File: src/rtl/eu_xbuf_in_arbiter.sv
`default_nettype none
// =============================================================================
// eu_xbuf_in_arbiter: round-robin sharing of one xbuf write port among NUM_REQ
// producers, with bounded retry and forced backoff.            Rev 1.0
// =============================================================================
module eu_xbuf_in_arbiter #(
    parameter int NUM_REQ        = 4,
    parameter int RETRY_LIMIT    = 8,
    parameter int BACKOFF_CYCLES = 2,
    parameter int ADDR_W         = 16,
    parameter int DATA_W         = 32
) (
    input  logic                           clk,
    input  logic                           reset,
    input  logic [NUM_REQ-1:0]             req_valid_i,
    input  logic [NUM_REQ-1:0][ADDR_W-1:0] req_addr_i,
    input  logic [NUM_REQ-1:0][DATA_W-1:0] req_data_i,
    output logic [NUM_REQ-1:0]             req_ready_o,
    output logic [ADDR_W-1:0]              xbuf_in_addr_o,
    output logic [DATA_W-1:0]              xbuf_in_data_o,
    output logic                           xbuf_in_valid_o,
    input  logic                           xbuf_in_success_i,
    output logic [NUM_REQ-1:0]             grant_o,
    output logic                           backoff_o
);
    localparam int RW  = $clog2(NUM_REQ);
    localparam int RCW = $clog2(RETRY_LIMIT + 1);
    localparam int BCW = $clog2(BACKOFF_CYCLES + 1);

    localparam logic [RCW-1:0] RETRY_LAST = RCW'(RETRY_LIMIT - 1);
    localparam logic [BCW-1:0] BO_LAST    = BCW'(BACKOFF_CYCLES - 1);
    localparam logic [RW-1:0]  IDX_LAST   = RW'(NUM_REQ - 1);

    typedef enum logic [1:0] {
        ST_IDLE    = 2'd0,
        ST_ISSUE   = 2'd1,
        ST_BACKOFF = 2'd2
    } state_t;

    state_t                      state_q;
    logic [RW-1:0]               gidx_q;
    logic [RW-1:0]               ptr_q;
    logic [RCW-1:0]              retry_q;
    logic [BCW-1:0]              bo_q;
    logic                        valid_q;
    logic                        backoff_q;
    logic [NUM_REQ-1:0]          grant_q;
    logic [ADDR_W-1:0]           addr_q;
    logic [DATA_W-1:0]           data_q;

    logic [NUM_REQ-1:0]             slot_full_q;
    logic [NUM_REQ-1:0][ADDR_W-1:0] slot_addr_q;
    logic [NUM_REQ-1:0][DATA_W-1:0] slot_data_q;

    logic                        issue_ok;
    logic                        pick_vld;
    logic [RW-1:0]               pick_idx;
    logic [RW-1:0]               cand;
    logic [RW-1:0]               ptr_d;

    assign issue_ok = (state_q == ST_ISSUE) && xbuf_in_success_i;
    assign ptr_d    = (gidx_q == IDX_LAST) ? '0 : gidx_q + RW'(1);

    // Slot storage: a slot only reloads once it has been observed empty.
    always_ff @(posedge clk or posedge reset) begin
        if (reset) begin
            slot_full_q <= '0;
            slot_addr_q <= '0;
            slot_data_q <= '0;
        end else begin
            for (int i = 0; i < NUM_REQ; i++) begin
                if (req_valid_i[i] && !slot_full_q[i]) begin
                    slot_full_q[i] <= 1'b1;
                    slot_addr_q[i] <= req_addr_i[i];
                    slot_data_q[i] <= req_data_i[i];
                end else if (issue_ok && (gidx_q == RW'(i))) begin
                    slot_full_q[i] <= 1'b0;
                end
            end
        end
    end

    // First full slot at or above ptr, wrapping at NUM_REQ.
    always_comb begin
        pick_vld = 1'b0;
        pick_idx = '0;
        cand     = '0;
        for (int k = 0; k < NUM_REQ; k++) begin
            cand = (int'(ptr_q) + k >= NUM_REQ) ? RW'(int'(ptr_q) + k - NUM_REQ)
                                                : RW'(int'(ptr_q) + k);
            if (!pick_vld && slot_full_q[cand]) begin
                pick_vld = 1'b1;
                pick_idx = cand;
            end
        end
    end

    always_ff @(posedge clk or posedge reset) begin
        if (reset) begin
            state_q   <= ST_IDLE;
            gidx_q    <= '0;
            ptr_q     <= '0;
            retry_q   <= '0;
            bo_q      <= '0;
            valid_q   <= 1'b0;
            backoff_q <= 1'b0;
            grant_q   <= '0;
            addr_q    <= '0;
            data_q    <= '0;
        end else begin
            case (state_q)
                ST_IDLE: begin
                    if (pick_vld) begin
                        state_q <= ST_ISSUE;
                        gidx_q  <= pick_idx;
                        valid_q <= 1'b1;
                        grant_q <= NUM_REQ'(1) << pick_idx;
                        addr_q  <= slot_addr_q[pick_idx];
                        data_q  <= slot_data_q[pick_idx];
                    end
                end
                ST_ISSUE: begin
                    if (xbuf_in_success_i) begin
                        state_q <= ST_IDLE;
                        ptr_q   <= ptr_d;
                        retry_q <= '0;
                        valid_q <= 1'b0;
                        grant_q <= '0;
                    end else if (retry_q == RETRY_LAST) begin
                        // Give the port away; the slot stays full and loses priority.
                        state_q   <= ST_BACKOFF;
                        ptr_q     <= ptr_d;
                        retry_q   <= '0;
                        valid_q   <= 1'b0;
                        grant_q   <= '0;
                        backoff_q <= 1'b1;
                    end else begin
                        retry_q <= retry_q + RCW'(1);
                    end
                end
                ST_BACKOFF: begin
                    if (bo_q == BO_LAST) begin
                        state_q   <= ST_IDLE;
                        bo_q      <= '0;
                        backoff_q <= 1'b0;
                    end else begin
                        bo_q <= bo_q + BCW'(1);
                    end
                end
                default: state_q <= ST_IDLE;
            endcase
        end
    end

    assign req_ready_o     = ~slot_full_q;
    assign xbuf_in_valid_o = valid_q;
    assign xbuf_in_addr_o  = addr_q;
    assign xbuf_in_data_o  = data_q;
    assign grant_o         = grant_q;
    assign backoff_o       = backoff_q;

endmodule
`default_nettype wire

File: config.mk
export PLATFORM = asap7
export DESIGN_NAME = eu_xbuf_in_arbiter
export DESIGN_NICKNAME = d
export VERILOG_FILES = /design/src/rtl/eu_xbuf_in_arbiter.sv
export SDC_FILE = /design/constraint.sdc
export NUM_CORES = 1
export LEC_CHECK = 0
export BUFFER_PORTS_ARGS = -buffer_cell BUFx2_ASAP7_75t_R
export CAP_MARGIN = 10
export CELL_PAD_IN_SITES_DETAIL_PLACEMENT = 1
export CELL_PAD_IN_SITES_GLOBAL_PLACEMENT = 1
export CORE_MARGIN = 1
export CORE_UTILIZATION = 50
export CORNER = WC
export DETAILED_ROUTE_END_ITERATION = 6
export PLACE_DENSITY = 0.9
export SETUP_SLACK_MARGIN = 40.0
export SYNTH_ARGS = -nofsm -noshare
export SYNTH_HDL_FRONTEND = slang
export SYNTH_SLANG_ARGS = --single-unit
File: constraint.sdc
# times in ps, capacitances in fF
create_clock -name clk -period 4060 [get_ports clk]
set_clock_uncertainty 15 [all_clocks]
set_input_delay 406 -clock clk [delete_from_list [all_inputs] [get_ports clk]]
set_output_delay 406 -clock clk [all_outputs]
set_load 2 [all_outputs]
==> results.ini, run 1 <==
[outcome]
status=finished clean

[synthesis]
combinational_family_with_the_most_area_after_synthesis=compound AO/OA/AOI/OAI gates
synth_xor_xnor_area_share_pct=0.171
postSynth.asyncResetShare_pct=100
synthFlopType=DFFASRHQNx1_ASAP7_75t_R
synthTopCellsByArea=DFFASRHQNx1_ASAP7_75t_R, OA21x2_ASAP7_75t_R, NAND2x1_ASAP7_75t_R
yosysTopAreaCellShare_pct=53.0
synth_compound_gate_area_share_pct=27.3
synthDistinctLibCells=34
synth-simple-area-share_pct=12.8
synth.largest_area_cell=DFFASRHQNx1_ASAP7_75t_R
synth.ff_latch_count=262
yosys.cell_count.top_type=DFFASRHQNx1_ASAP7_75t_R
syn_avg_cell_area_sq_um=0.167
warnings_synthesis=1
yosys-top-cells-count=DFFASRHQNx1_ASAP7_75t_R, OA21x2_ASAP7_75t_R, NAND2x1_ASAP7_75t_R
synthCells=1125
post_synth_fa_ha_maj_area_fraction_pct=0
synth_sequential_area_ratio_pct=53.0
netlist_area_pre_place_sq_um=187

[clock_network]
cts.clk_slew.worst_paths_ps=22
tritoncts=done
post-cts-setup-buffers=0
ctsHtreeMaxLevel=2
cts.sinks=262
tritoncts.num_buffers=34
cts_hold_buf=0
worst_case_clock_buffer_depth=3
cts_root_buf=BUFx4_ASAP7_75t_R
clk_latency_ps=136
postCtsResizedCells=0

[final_layout]
register_area_sq_um=99.3
design_area_sq_um=223
proportion_of_layout_cells_with_a_drive_suffix_above_1_pct=40.4
fillers=2626
layout.nets=1802
antennaDiodeCount=0
syn_to_final_growth_pct=19.2
post_layout_nonfiller_instances=1767
multi_input_area_sq_um=75.4

[floorplan]
die_area_sq_um=456
chipHeight_um=21.4
dieWidth_um=21.4
design.portCount=257
placement_rows=71
start_util_pct=50.6
core_sq_um=371

[sta]
setup_repair_after_global_routing_missed_its_margin=false
whs_ps=68.0
total_setup_violations_reported_at_the_end_of_the_flow=0
layout_worst_path_cycle_share_pct=19.3
layout_setup_ws_ps=3278
setup_tns_ps=0
final_max_slew_viol_count=0
timing.final.crit_period_ps=782
slew_headroom_pct=2.38
maxClockFrequency_mhz=1280
max_slew.worst_pin.slew_ps=312
hold_viol=0

[critical_path]
worst_ep_arrival_time_ps=361
timing.critical_path.fanout_max=7
critical_path.n_buffers_inverters=1
setup.worst_path.end_class=output pin
timing_worst_setup_path_type=register to output pin
worstSetupStartpointType=register
ordered_cell_list_for_the_critical_path=BUFx2
worst_path_largest_cell_delay_ps=158
critPathTopFamily=flip-flops
cpMaxStageDelayCell=DFFASRHQNx1_ASAP7_75t_R
crit_required_ps=3639

[global_route]
grt_pass1_vias=12300
grt_start_max_net_pins=98
global_route.overflow_total=0
grt_first_pass_wirelength_um=6950
gr-usage-all-layers_pct=12.0

[route]
routed-via-count=13200
total_drc_errors_in_the_routed_layout=0
routed_wl_um=4600
detailedRoute.firstIterationViolations=339
via_per_inst=7.49
avgRoutedWirePerCell_um=2.60
number_of_detailed_route_iterations_in_the_first_pass=4
remaining_antenna_violation_count_after_routing=0

[run]
maxCapViolations=0

[placed_design]
buffer_ports.inserted=256
placed_area_sq_um=215
routabilityCongestion=0.587
dp.final_hpwl_um=3300
dp.cells=1709
post-place-ws_ps=3179

[power]
leakage_power_figure_nw=1880
power_per_cell_area_mw_per_mm2=1520
ir_worst_vdd_mv=0.487

[hold_path]
worstHoldPathType=register to register

-- power by group --
part / switching [mW] / leakage [nW] / internal (mW)
sequential: 0.0227 / 699 / 0.105
combinational: 0.0803 / 1030 / 0.0782
clock: 0.0209 / 153 / 0.0299
total: 0.124 / 1880 / 0.213
-- flip-flops by register name, indices dropped and copies added, names as in the netlist --
| register | cells |
|---|---|
| xbuf_in_data_o | 32 |
| slot_addr_q | 64 |
| slot_data_q | 128 |
| xbuf_in_addr_o | 16 |
| gidx_q | 2 |
| state_q | 2 |
| slot_full_q | 4 |
| grant_o | 4 |
| ptr_q | 2 |
| bo_q | 2 |
| xbuf_in_valid_o | 1 |
| backoff_o | 1 |
| retry_q | 4 |
-- routing by layer --
metal  global-route usage, %  routed length (um)
M7                         0                   0
M4                      3.78                 577
M6                         0                   0
M3                      23.3                2160
M5                      3.26                 208
M2                      28.9                1660
-- placed cells by master (no fill, tap or decap) --
cell type / n
INVx1_ASAP7_75t_R: 93
AO21x2_ASAP7_75t_R: 2
AOI22x1_ASAP7_75t_R: 36
DFFASRHQNx1_ASAP7_75t_R: 262
XNOR2x2_ASAP7_75t_R: 2
BUFx8_ASAP7_75t_R: 36
NAND2x1_ASAP7_75t_R: 202
INVx3_ASAP7_75t_R: 2
NOR2x1_ASAP7_75t_R: 4
OAI21x1_ASAP7_75t_R: 10
BUFx2_ASAP7_75t_R: 277
TIEHIx1_ASAP7_75t_R: 262
INVx4_ASAP7_75t_R: 1
AO32x1_ASAP7_75t_R: 2
OA221x2_ASAP7_75t_R: 19
OA22x2_ASAP7_75t_R: 13
BUFx3_ASAP7_75t_R: 4
AO21x1_ASAP7_75t_R: 16
AND3x1_ASAP7_75t_R: 6
AOI211x1_ASAP7_75t_R: 1
BUFx4_ASAP7_75t_R: 5
AO211x2_ASAP7_75t_R: 1
BUFx6f_ASAP7_75t_R: 2
AND4x1_ASAP7_75t_R: 4
AOI221x1_ASAP7_75t_R: 13
OA21x2_ASAP7_75t_R: 214
BUFx5_ASAP7_75t_R: 2
OA211x2_ASAP7_75t_R: 1
AND2x2_ASAP7_75t_R: 52
OR3x1_ASAP7_75t_R: 2
INVx2_ASAP7_75t_R: 2
AOI21x1_ASAP7_75t_R: 4
OA31x2_ASAP7_75t_R: 16
NAND2x2_ASAP7_75t_R: 2
AO221x1_ASAP7_75t_R: 51
BUFx10_ASAP7_75t_R: 3
AO22x2_ASAP7_75t_R: 1
-- area by class of cell --
class	instances	share of cell area, %
Timing Repair Buffer	272	9.01
Clock inverter	1	0.0327
Multi-Input combinational cell	674	33.8
Inverter	97	1.95
Sequential cell	262	44.5
Tap cell	142	1.85
Tie cell	262	5.13
Clock buffer	57	3.75
-- logic make-up after synthesis --
group | after synthesis
other cells | 1
simple gates | 272
compound gates | 400
flops | 262
xor+xnor | 2
buf+inv | 188
-- worst paths after layout --
check                      cells past startpoint  slack [ps]                        endpoint                       start
max                                            1        3278                  req_ready_o[0]  slot_full_q[0]$_DFFE_PP0P_
min                                            1          68          retry_q[3]$_DFFE_PP0P_      retry_q[3]$_DFFE_PP0P_
max reg2reg                                    6        3317  xbuf_in_data_o[19]$_DFFE_PP0P_  slot_full_q[1]$_DFFE_PP0P_
min reg2reg                                    1          68          retry_q[3]$_DFFE_PP0P_      retry_q[3]$_DFFE_PP0P_
max in group asynchronous                      4        3294     slot_data_q[38]$_DFFE_PP0P_                       reset
min in group asynchronous                      2         304  xbuf_in_addr_o[11]$_DFFE_PP0P_                       reset
-- through the flow --
step / utilization [%] / power (mW)
final: 60.2 / 0.339
after global routing: 60.2 / 0.351
after CTS: 60.2 / 0.340
after detailed placement: 58.0 / 0.288
after global placement: 58.0 / 0.285
after floorplan: - / 0.268
Power figures use the tool's default switching activity.
==> inputs of run 2 (changes only) <==
--- a/config.mk
+++ b/config.mk
@@ -10,10 +10,10 @@
 export CELL_PAD_IN_SITES_DETAIL_PLACEMENT = 1
 export CELL_PAD_IN_SITES_GLOBAL_PLACEMENT = 1
 export CORE_MARGIN = 1
-export CORE_UTILIZATION = 50
+export CORE_UTILIZATION = 42
 export CORNER = WC
 export DETAILED_ROUTE_END_ITERATION = 6
-export PLACE_DENSITY = 0.9
+export PLACE_DENSITY = 0.81
 export SETUP_SLACK_MARGIN = 40.0
 export SYNTH_ARGS = -nofsm -noshare
 export SYNTH_HDL_FRONTEND = slang
==> constraint.sdc (replaced) <==
# times in ps, capacitances in fF
create_clock -name clk -period 715 [get_ports clk]
set_clock_uncertainty 15 [all_clocks]
set_input_delay 71.5 -clock clk [delete_from_list [all_inputs] [get_ports clk]]
set_output_delay 71.5 -clock clk [all_outputs]
set_load 2 [all_outputs]
==> run 2 against run 1 <==
Total power increased to 6.3 times the previous value. Critical path depth is 4 higher. Global-route usage increased by 0.59 points. Worst hold slack got worse by 57 ps. Non-clock buffer count grew 593. Register-to-register slack worse by 3200 ps. Via count up 27%. Final cell count grew 34%. Clock-buffer cell count shrank 1. Clock power grew to 6.1 times the previous value. Combinational power increased to 6.9 times the previous value. Largest cell class unchanged.
==> results.ini, run 2 (synthesis gave the netlist of run 1 again) <==
[global_route]
grt_first_pass_wirelength_um=8420
groute.layer.m4.usage_pct=3.92
global_route.usage.m3_pct=24.8
most_crowded_layer_gr=M2
m2_usage_pct=30.2
grt_start_max_net_pins=90
gr-usage-all-layers_pct=12.6
global_route.overflow_total=0
grt_pass1_vias=14300

[critical_path]
timing.critical_path.fanout_max=44
crit_required_ps=831
worst_ep_arrival_time_ps=707
setup.worst_path.end_class=register
ordered_cell_list_for_the_critical_path=AO221x1 -> AO21x2 -> BUFx2 -> AOI221x1 -> OA22x2
timing_worst_setup_path_type=register to register
worst_path_largest_cell_delay_ps=145
cpMaxStageDelayCell=DFFASRHQNx1_ASAP7_75t_R
worstSetupStartpointType=register

[placed_design]
routabilityCongestion=0.599
dp.final_hpwl_um=3660
buffer_ports.inserted=256
placed_area_sq_um=216
dp.cells=1732

[final_layout]
final_common_cell=BUFx2_ASAP7_75t_R
proportion_of_layout_cells_with_a_drive_suffix_above_1_pct=56.4
antennaDiodeCount=0
layout.nets=2396
syn_to_final_growth_pct=42.8
regMostFlops=slot_data_q
design_area_sq_um=268
largest_register_ff_count=128
final_cell_mix=BUFx2_ASAP7_75t_R, DFFASRHQNx1_ASAP7_75t_R, TIEHIx1_ASAP7_75t_R
post_layout_nonfiller_instances=2374

[run]
maxCapViolations=0

[sta]
setup_tns_ps=0
maxClockFrequency_mhz=1690
final_max_slew_viol_count=0
timing.final.crit_period_ps=591
max_slew.worst_pin.slew_ps=297
setup_repair_after_global_routing_missed_its_margin=false
total_setup_violations_reported_at_the_end_of_the_flow=0
slew_headroom_pct=7.06
hold_viol=0
layout_worst_path_cycle_share_pct=82.7

[clock_network]
tritoncts.num_buffers=35
cts.sinks=262
worst_case_clock_buffer_depth=3
tritoncts=done
cts.clk_slew.worst_paths_ps=21
ctsHtreeMaxLevel=2
clk_latency_ps=148
cts_root_buf=BUFx4_ASAP7_75t_R

[outcome]
status=finished clean

[floorplan]
start_util_pct=42.8
die_area_sq_um=535
placement_rows=77
design.portCount=257
core_sq_um=438
chipHeight_um=23.1
dieWidth_um=23.1

[route]
total_drc_errors_in_the_routed_layout=0
via_per_inst=7.06
detailedRoute.firstIterationViolations=444
remaining_antenna_violation_count_after_routing=0
wl_m4_um=755
routed-via-count=16700
avgRoutedWirePerCell_um=2.67
number_of_detailed_route_iterations_in_the_first_pass=7
routed_wl_um=6330
m3RoutedLength_um=3100
wirelength_m2_um=2200

[hold_path]
worstHoldPathType=input port to register

[power]
ir_worst_vdd_mv=3.67
leakage_power_figure_nw=2460
fin_total_pwr_mw=2.15
power_per_cell_area_mw_per_mm2=8030

[run 2: changes by cell type in the layout (fill, tap and decap cells not counted)]
cell | before | now
INVx3_ASAP7_75t_R | 2 | 5
BUFx5_ASAP7_75t_R | 2 | 6
INVx11_ASAP7_75t_R | 0 | 1
BUFx2_ASAP7_75t_R | 277 | 860
BUFx8_ASAP7_75t_R | 36 | 39
BUFx3_ASAP7_75t_R | 4 | 6
INVx4_ASAP7_75t_R | 1 | 0
[run 2: power by group]
part / internal (mW) / switching, mW
Clock: 0.178 / 0.130
Combinational: 0.572 / 0.525
Sequential: 0.598 / 0.143
Total: 1.35 / 0.798
[run 2: layer usage]
metal  part of all wire [%]  vias to the layer above
M7                        0                        -
M3                       49                     1471
M5                      4.2                        3
M2                       35                     9290
M1                        -                     5744
M4                       12                      241
M6                    0.095                        0
[run 2: critical path, delay by kind of cell (launching register included)]
family / cells / cell delay, ps
compound gates: 4 / 299
flops: 1 / 145
buf+inv: 1 / 89
[run 2: layout make-up]
class                   count  area, sq um
repair buffers            865         63.6
multi-input cells         674         75.4
clock buffers              56         8.60
inverters                  97         4.45
well taps                 154         4.49
tie cells                 262         11.5
flip-flops and latches    262         99.3
fillers                  3270          170
clock inverters             4        0.292
[run 2: through the flow]
stage	hold slack [ps]	worst slack (ps)	util, %
3_3_place_gp	63.5	163	49.4
6_report	10.7	124	61.1
3_5_place_dp	66.8	157	49.4
2_1_floorplan	61.5	222	-
4_1_cts	-57.6	148	57.4
5_1_grt	2.24	108	61.1
[run 2: final timing paths]
path / startpoint / end / slack, ps / cells after the start
setup / recovery: slot_full_q[3]$_DFFE_PP0P_ / xbuf_in_data_o[15]$_DFFE_PP0P_ / 124 / 5
hold / removal: xbuf_in_success_i / state_q[1]$_DFFE_PP0P_ / 11 / 4
setup reg to reg: slot_full_q[3]$_DFFE_PP0P_ / xbuf_in_data_o[15]$_DFFE_PP0P_ / 124 / 5
hold reg to reg: retry_q[3]$_DFFE_PP0P_ / retry_q[3]$_DFFE_PP0P_ / 68 / 1
max in group asynchronous: reset / slot_data_q[106]$_DFFE_PP0P_ / 443 / 6
min in group asynchronous: reset / slot_addr_q[40]$_DFFE_PP0P_ / 20 / 5
[run 2: timing repair]
item	in CTS	in global routing
gates resized for setup	0	0
hold buffers	360	222
endpoints found under the hold margin	284	166
setup buffers	0	0
==> inputs of run 3 (changes only) <==
--- a/config.mk
+++ b/config.mk
@@ -5,15 +5,16 @@
 export SDC_FILE = /design/constraint.sdc
 export NUM_CORES = 1
 export LEC_CHECK = 0
+export ABC_AREA = 1
 export BUFFER_PORTS_ARGS = -buffer_cell BUFx2_ASAP7_75t_R
 export CAP_MARGIN = 10
 export CELL_PAD_IN_SITES_DETAIL_PLACEMENT = 1
 export CELL_PAD_IN_SITES_GLOBAL_PLACEMENT = 1
 export CORE_MARGIN = 1
-export CORE_UTILIZATION = 42
+export CORE_UTILIZATION = 46
 export CORNER = WC
 export DETAILED_ROUTE_END_ITERATION = 6
-export PLACE_DENSITY = 0.81
+export PLACE_DENSITY = 0.86
 export SETUP_SLACK_MARGIN = 40.0
 export SYNTH_ARGS = -nofsm -noshare
 export SYNTH_HDL_FRONTEND = slang
==> constraint.sdc (replaced) <==
# times in ps, capacitances in fF
create_clock -name clk -period 576 [get_ports clk]
set_clock_uncertainty 15 [all_clocks]
set_input_delay 57.6 -clock clk [delete_from_list [all_inputs] [get_ports clk]]
set_output_delay 57.6 -clock clk [all_outputs]
set_load 2 [all_outputs]
==> run 3 against run 2 <==
The flow now finishes with violations (negative setup slack). Non-clock buffer count up 88. Clock power increased by 23%. Register-to-register slack lost 190 ps. Total power grew 71%. Synthesized cell count grew 35%. Global-route usage grew 4.6 points. Critical path type unchanged. Largest cell class unchanged.
==> results.ini, run 3 <==
[outcome]
status=finished, violations left
violations=negative setup slack

[final_layout]
design_area_sq_um=304
final_common_cell=BUFx2_ASAP7_75t_R
largest_register_ff_count=128
syn_to_final_growth_pct=47.9
layout.nets=2861
regMostFlops=slot_data_q
proportion_of_layout_cells_with_a_drive_suffix_above_1_pct=41.7
final_cell_mix=BUFx2_ASAP7_75t_R, DFFASRHQNx1_ASAP7_75t_R, TIEHIx1_ASAP7_75t_R
antennaDiodeCount=0
fillers=3596
utilization_pct=69.4

[critical_path]
timing.critical_path.from=ptr_q[0]$_DFFE_PP0P_
crit_required_ps=669
cpMaxStageDelayCell=DFFASRHQNx1_ASAP7_75t_R
r2r.worst_path.cells=15
critical_path.n_buffers_inverters=6
critical_path.reg2reg.endpoint=xbuf_in_data_o[26]$_DFFE_PP0P_
setup.worst_path.end_class=register
ordered_cell_list_for_the_critical_path=BUFx6f -> BUFx2 -> NAND2x1 -> AOI21x1 -> BUFx3 -> NOR3x1 -> NAND2x1 -> OAI21x1 -> BUFx3 -> BUFx6f -> BUFx12f -> NAND2x1 -> AOI21x1 -> NOR2x1 -> AOI21x1
crit-reg2reg-launch=ptr_q[0]$_DFFE_PP0P_
timing.critical_path.fanout_max=13
worst_path_largest_cell_delay_ps=117
worstSetupStartpointType=register
worst_ep_arrival_time_ps=730
critPathTopFamily=buffers and inverters
timing_endpoint_of_the_critical_path=xbuf_in_data_o[26]$_DFFE_PP0P_
worstSetupPathDepth=15
timing_worst_setup_path_type=register to register
worst_reg2reg_setup_slack_ps=-61

[sta]
total_setup_violations_reported_at_the_end_of_the_flow=51
hold_viol=0
final_max_slew_viol_count=0
maxClockFrequency_mhz=1570
slew_headroom_pct=31.4
timing.final.crit_period_ps=637
setup_repair_after_global_routing_missed_its_margin=true
layout_worst_path_cycle_share_pct=111
max_slew.worst_pin.slew_ps=220
layout_setup_ws_ps=-61.2

[placed_design]
dp.final_hpwl_um=4160
placed_area_sq_um=242
routabilityCongestion=0.582
buffer_ports.inserted=256
post-place-ws_ps=-19.3

[clock_network]
clk_latency_ps=147
tritoncts.num_buffers=34
cts.clk_slew.worst_paths_ps=26
worst_case_clock_buffer_depth=3
cts.sinks=262
cts_root_buf=BUFx4_ASAP7_75t_R
tritoncts=done
ctsHtreeMaxLevel=2

[power]
power.sequential.fraction_pct=22.8
power_per_cell_area_mw_per_mm2=12100
fin_total_pwr_mw=3.68
p_switching_mw=1.69
internal_power_of_the_cells_mw=1.98
switching_fraction_of_total_power_pct=46.1
ir_worst_vdd_mv=5.79
share_clk_of_total_power_pct=10.3
leakage_power_figure_nw=3090
p_comb_share_pct=66.8

[hold_path]
worstHoldPathType=input port to register

[floorplan]
core_sq_um=438
placement_rows=77
chipHeight_um=23.1
die_area_sq_um=535
design.portCount=257
dieWidth_um=23.1
start_util_pct=46.9

[route]
number_of_detailed_route_iterations_in_the_first_pass=4
total_drc_errors_in_the_routed_layout=0
via_per_inst=7.39
avgRoutedWirePerCell_um=3.19
remaining_antenna_violation_count_after_routing=0
routed_wl_um=9030
routed-via-count=20900
detailedRoute.firstIterationViolations=511

[synthesis]
synth_sequential_area_ratio_pct=48.4
synthTopCellsByArea=DFFASRHQNx1_ASAP7_75t_R, AO21x1_ASAP7_75t_R, NAND2x1_ASAP7_75t_R
synthDistinctLibCells=29
postSynth.asyncResetShare_pct=100
netlist_area_pre_place_sq_um=205
yosys-top-cells-count=DFFASRHQNx1_ASAP7_75t_R, INVx1_ASAP7_75t_R, AO21x1_ASAP7_75t_R
yosysTopAreaCellShare_pct=48.4
syn_avg_cell_area_sq_um=0.136
warnings_synthesis=1
synthFlopType=DFFASRHQNx1_ASAP7_75t_R
synth.ff_latch_count=262
yosys.cell_count.top_type=DFFASRHQNx1_ASAP7_75t_R
synth.largest_area_cell=DFFASRHQNx1_ASAP7_75t_R
synthCells=1514

[global_route]
grt_pass1_vias=18600
grt_first_pass_wirelength_um=11300
gr-usage-all-layers_pct=17.2
grt_start_max_net_pins=74
global_route.overflow_total=0

[run]
maxCapViolations=0

## run 3: worst min path at each step
stage          cells past startpoint  slack, ps                           to      startpoint
2_1_floorplan                      1         53  slot_addr_q[12]$_DFFE_PP0P_  req_addr_i[12]
3_3_place_gp                       2         79  slot_data_q[24]$_DFFE_PP0P_  req_data_i[24]
3_5_place_dp                       2         79  slot_data_q[24]$_DFFE_PP0P_  req_data_i[24]
4_1_cts                            3        -49  slot_data_q[88]$_DFFE_PP0P_  req_data_i[88]
5_1_grt                            5         -2  slot_data_q[16]$_DFFE_PP0P_  req_data_i[16]
6_report                           5          6  slot_data_q[16]$_DFFE_PP0P_  req_data_i[16]
## run 3: metal layers
| layer | global-route usage, % | routed length (um) | vias to the layer above |
|---|---|---|---|
| M7 | 0.0844 | 8 | - |
| M1 | - | - | 6851 |
| M2 | 35.5 | 2470 | 11500 |
| M5 | 4.47 | 465 | 6 |
| M3 | 39.4 | 4940 | 2207 |
| M6 | 0.0116 | 1 | 4 |
| M4 | 4.01 | 1150 | 383 |
## run 3: logic make-up after synthesis
| logic type | synth area share [%] |
|---|---|
| compound gates | 19.7 |
| buf+inv | 9.07 |
| simple gates | 22.5 |
| xor+xnor | 0.312 |
| other cells | 0.0213 |
| flops | 48.4 |
## run 3: what timing repair did
item                                   4_1_cts  5_1_grt
setup endpoints to repair                   85      146
pin swaps                                   15       50
gates cloned                                 8        4
setup buffers                               26       24
hold buffers                               451      107
endpoints found under the hold margin      275       82
## run 3: power groups by stage
| stage | combinational [mW] | sequential, mW | clock, mW |
|---|---|---|---|
| final | 2.46 | 0.839 | 0.380 |
| after global placement | 1.80 | 0.820 | 0 |
| after CTS | 2.10 | 0.815 | 0.363 |
| after floorplan | 1.51 | 0.810 | 0 |
| after detailed placement | 1.83 | 0.825 | 0 |
| after global routing | 2.51 | 0.844 | 0.389 |
## run 3: layout make-up
| class | instances | area [sq um] | share of cell area (%) |
|---|---|---|---|
| tie cells | 262 | 11.5 | 3.77 |
| inverters | 237 | 10.9 | 3.58 |
| well taps | 154 | 4.49 | 1.48 |
| clock buffers | 56 | 8.44 | 2.78 |
| multi-input cells | 912 | 90.8 | 29.9 |
| flip-flops and latches | 262 | 99.3 | 32.7 |
| repair buffers | 953 | 78.3 | 25.8 |
## run 3: worst register-to-register path, stage by stage (launching register included)
cell	delay, ps
DFFASRHQNx1_ASAP7_75t_R	117
BUFx6f_ASAP7_75t_R	52
BUFx2_ASAP7_75t_R	41
NAND2x1_ASAP7_75t_R	25
AOI21x1_ASAP7_75t_R	25
BUFx3_ASAP7_75t_R	39
NOR3x1_ASAP7_75t_R	25
NAND2x1_ASAP7_75t_R	24
OAI21x1_ASAP7_75t_R	28
BUFx3_ASAP7_75t_R	45
BUFx6f_ASAP7_75t_R	27
BUFx12f_ASAP7_75t_R	33
NAND2x1_ASAP7_75t_R	23
AOI21x1_ASAP7_75t_R	28
NOR2x1_ASAP7_75t_R	29
AOI21x1_ASAP7_75t_R	19
## run 3: stage by stage
stage	hold WS, ps	TNS [ps]	cells
3_5_place_dp	79.2	-364	2160
6_report	5.68	-2258	2836
2_1_floorplan	53.2	0	1775
4_1_cts	-49.3	0	2701
3_3_place_gp	78.8	-18.2	2160
5_1_grt	-2.44	-2703	2836
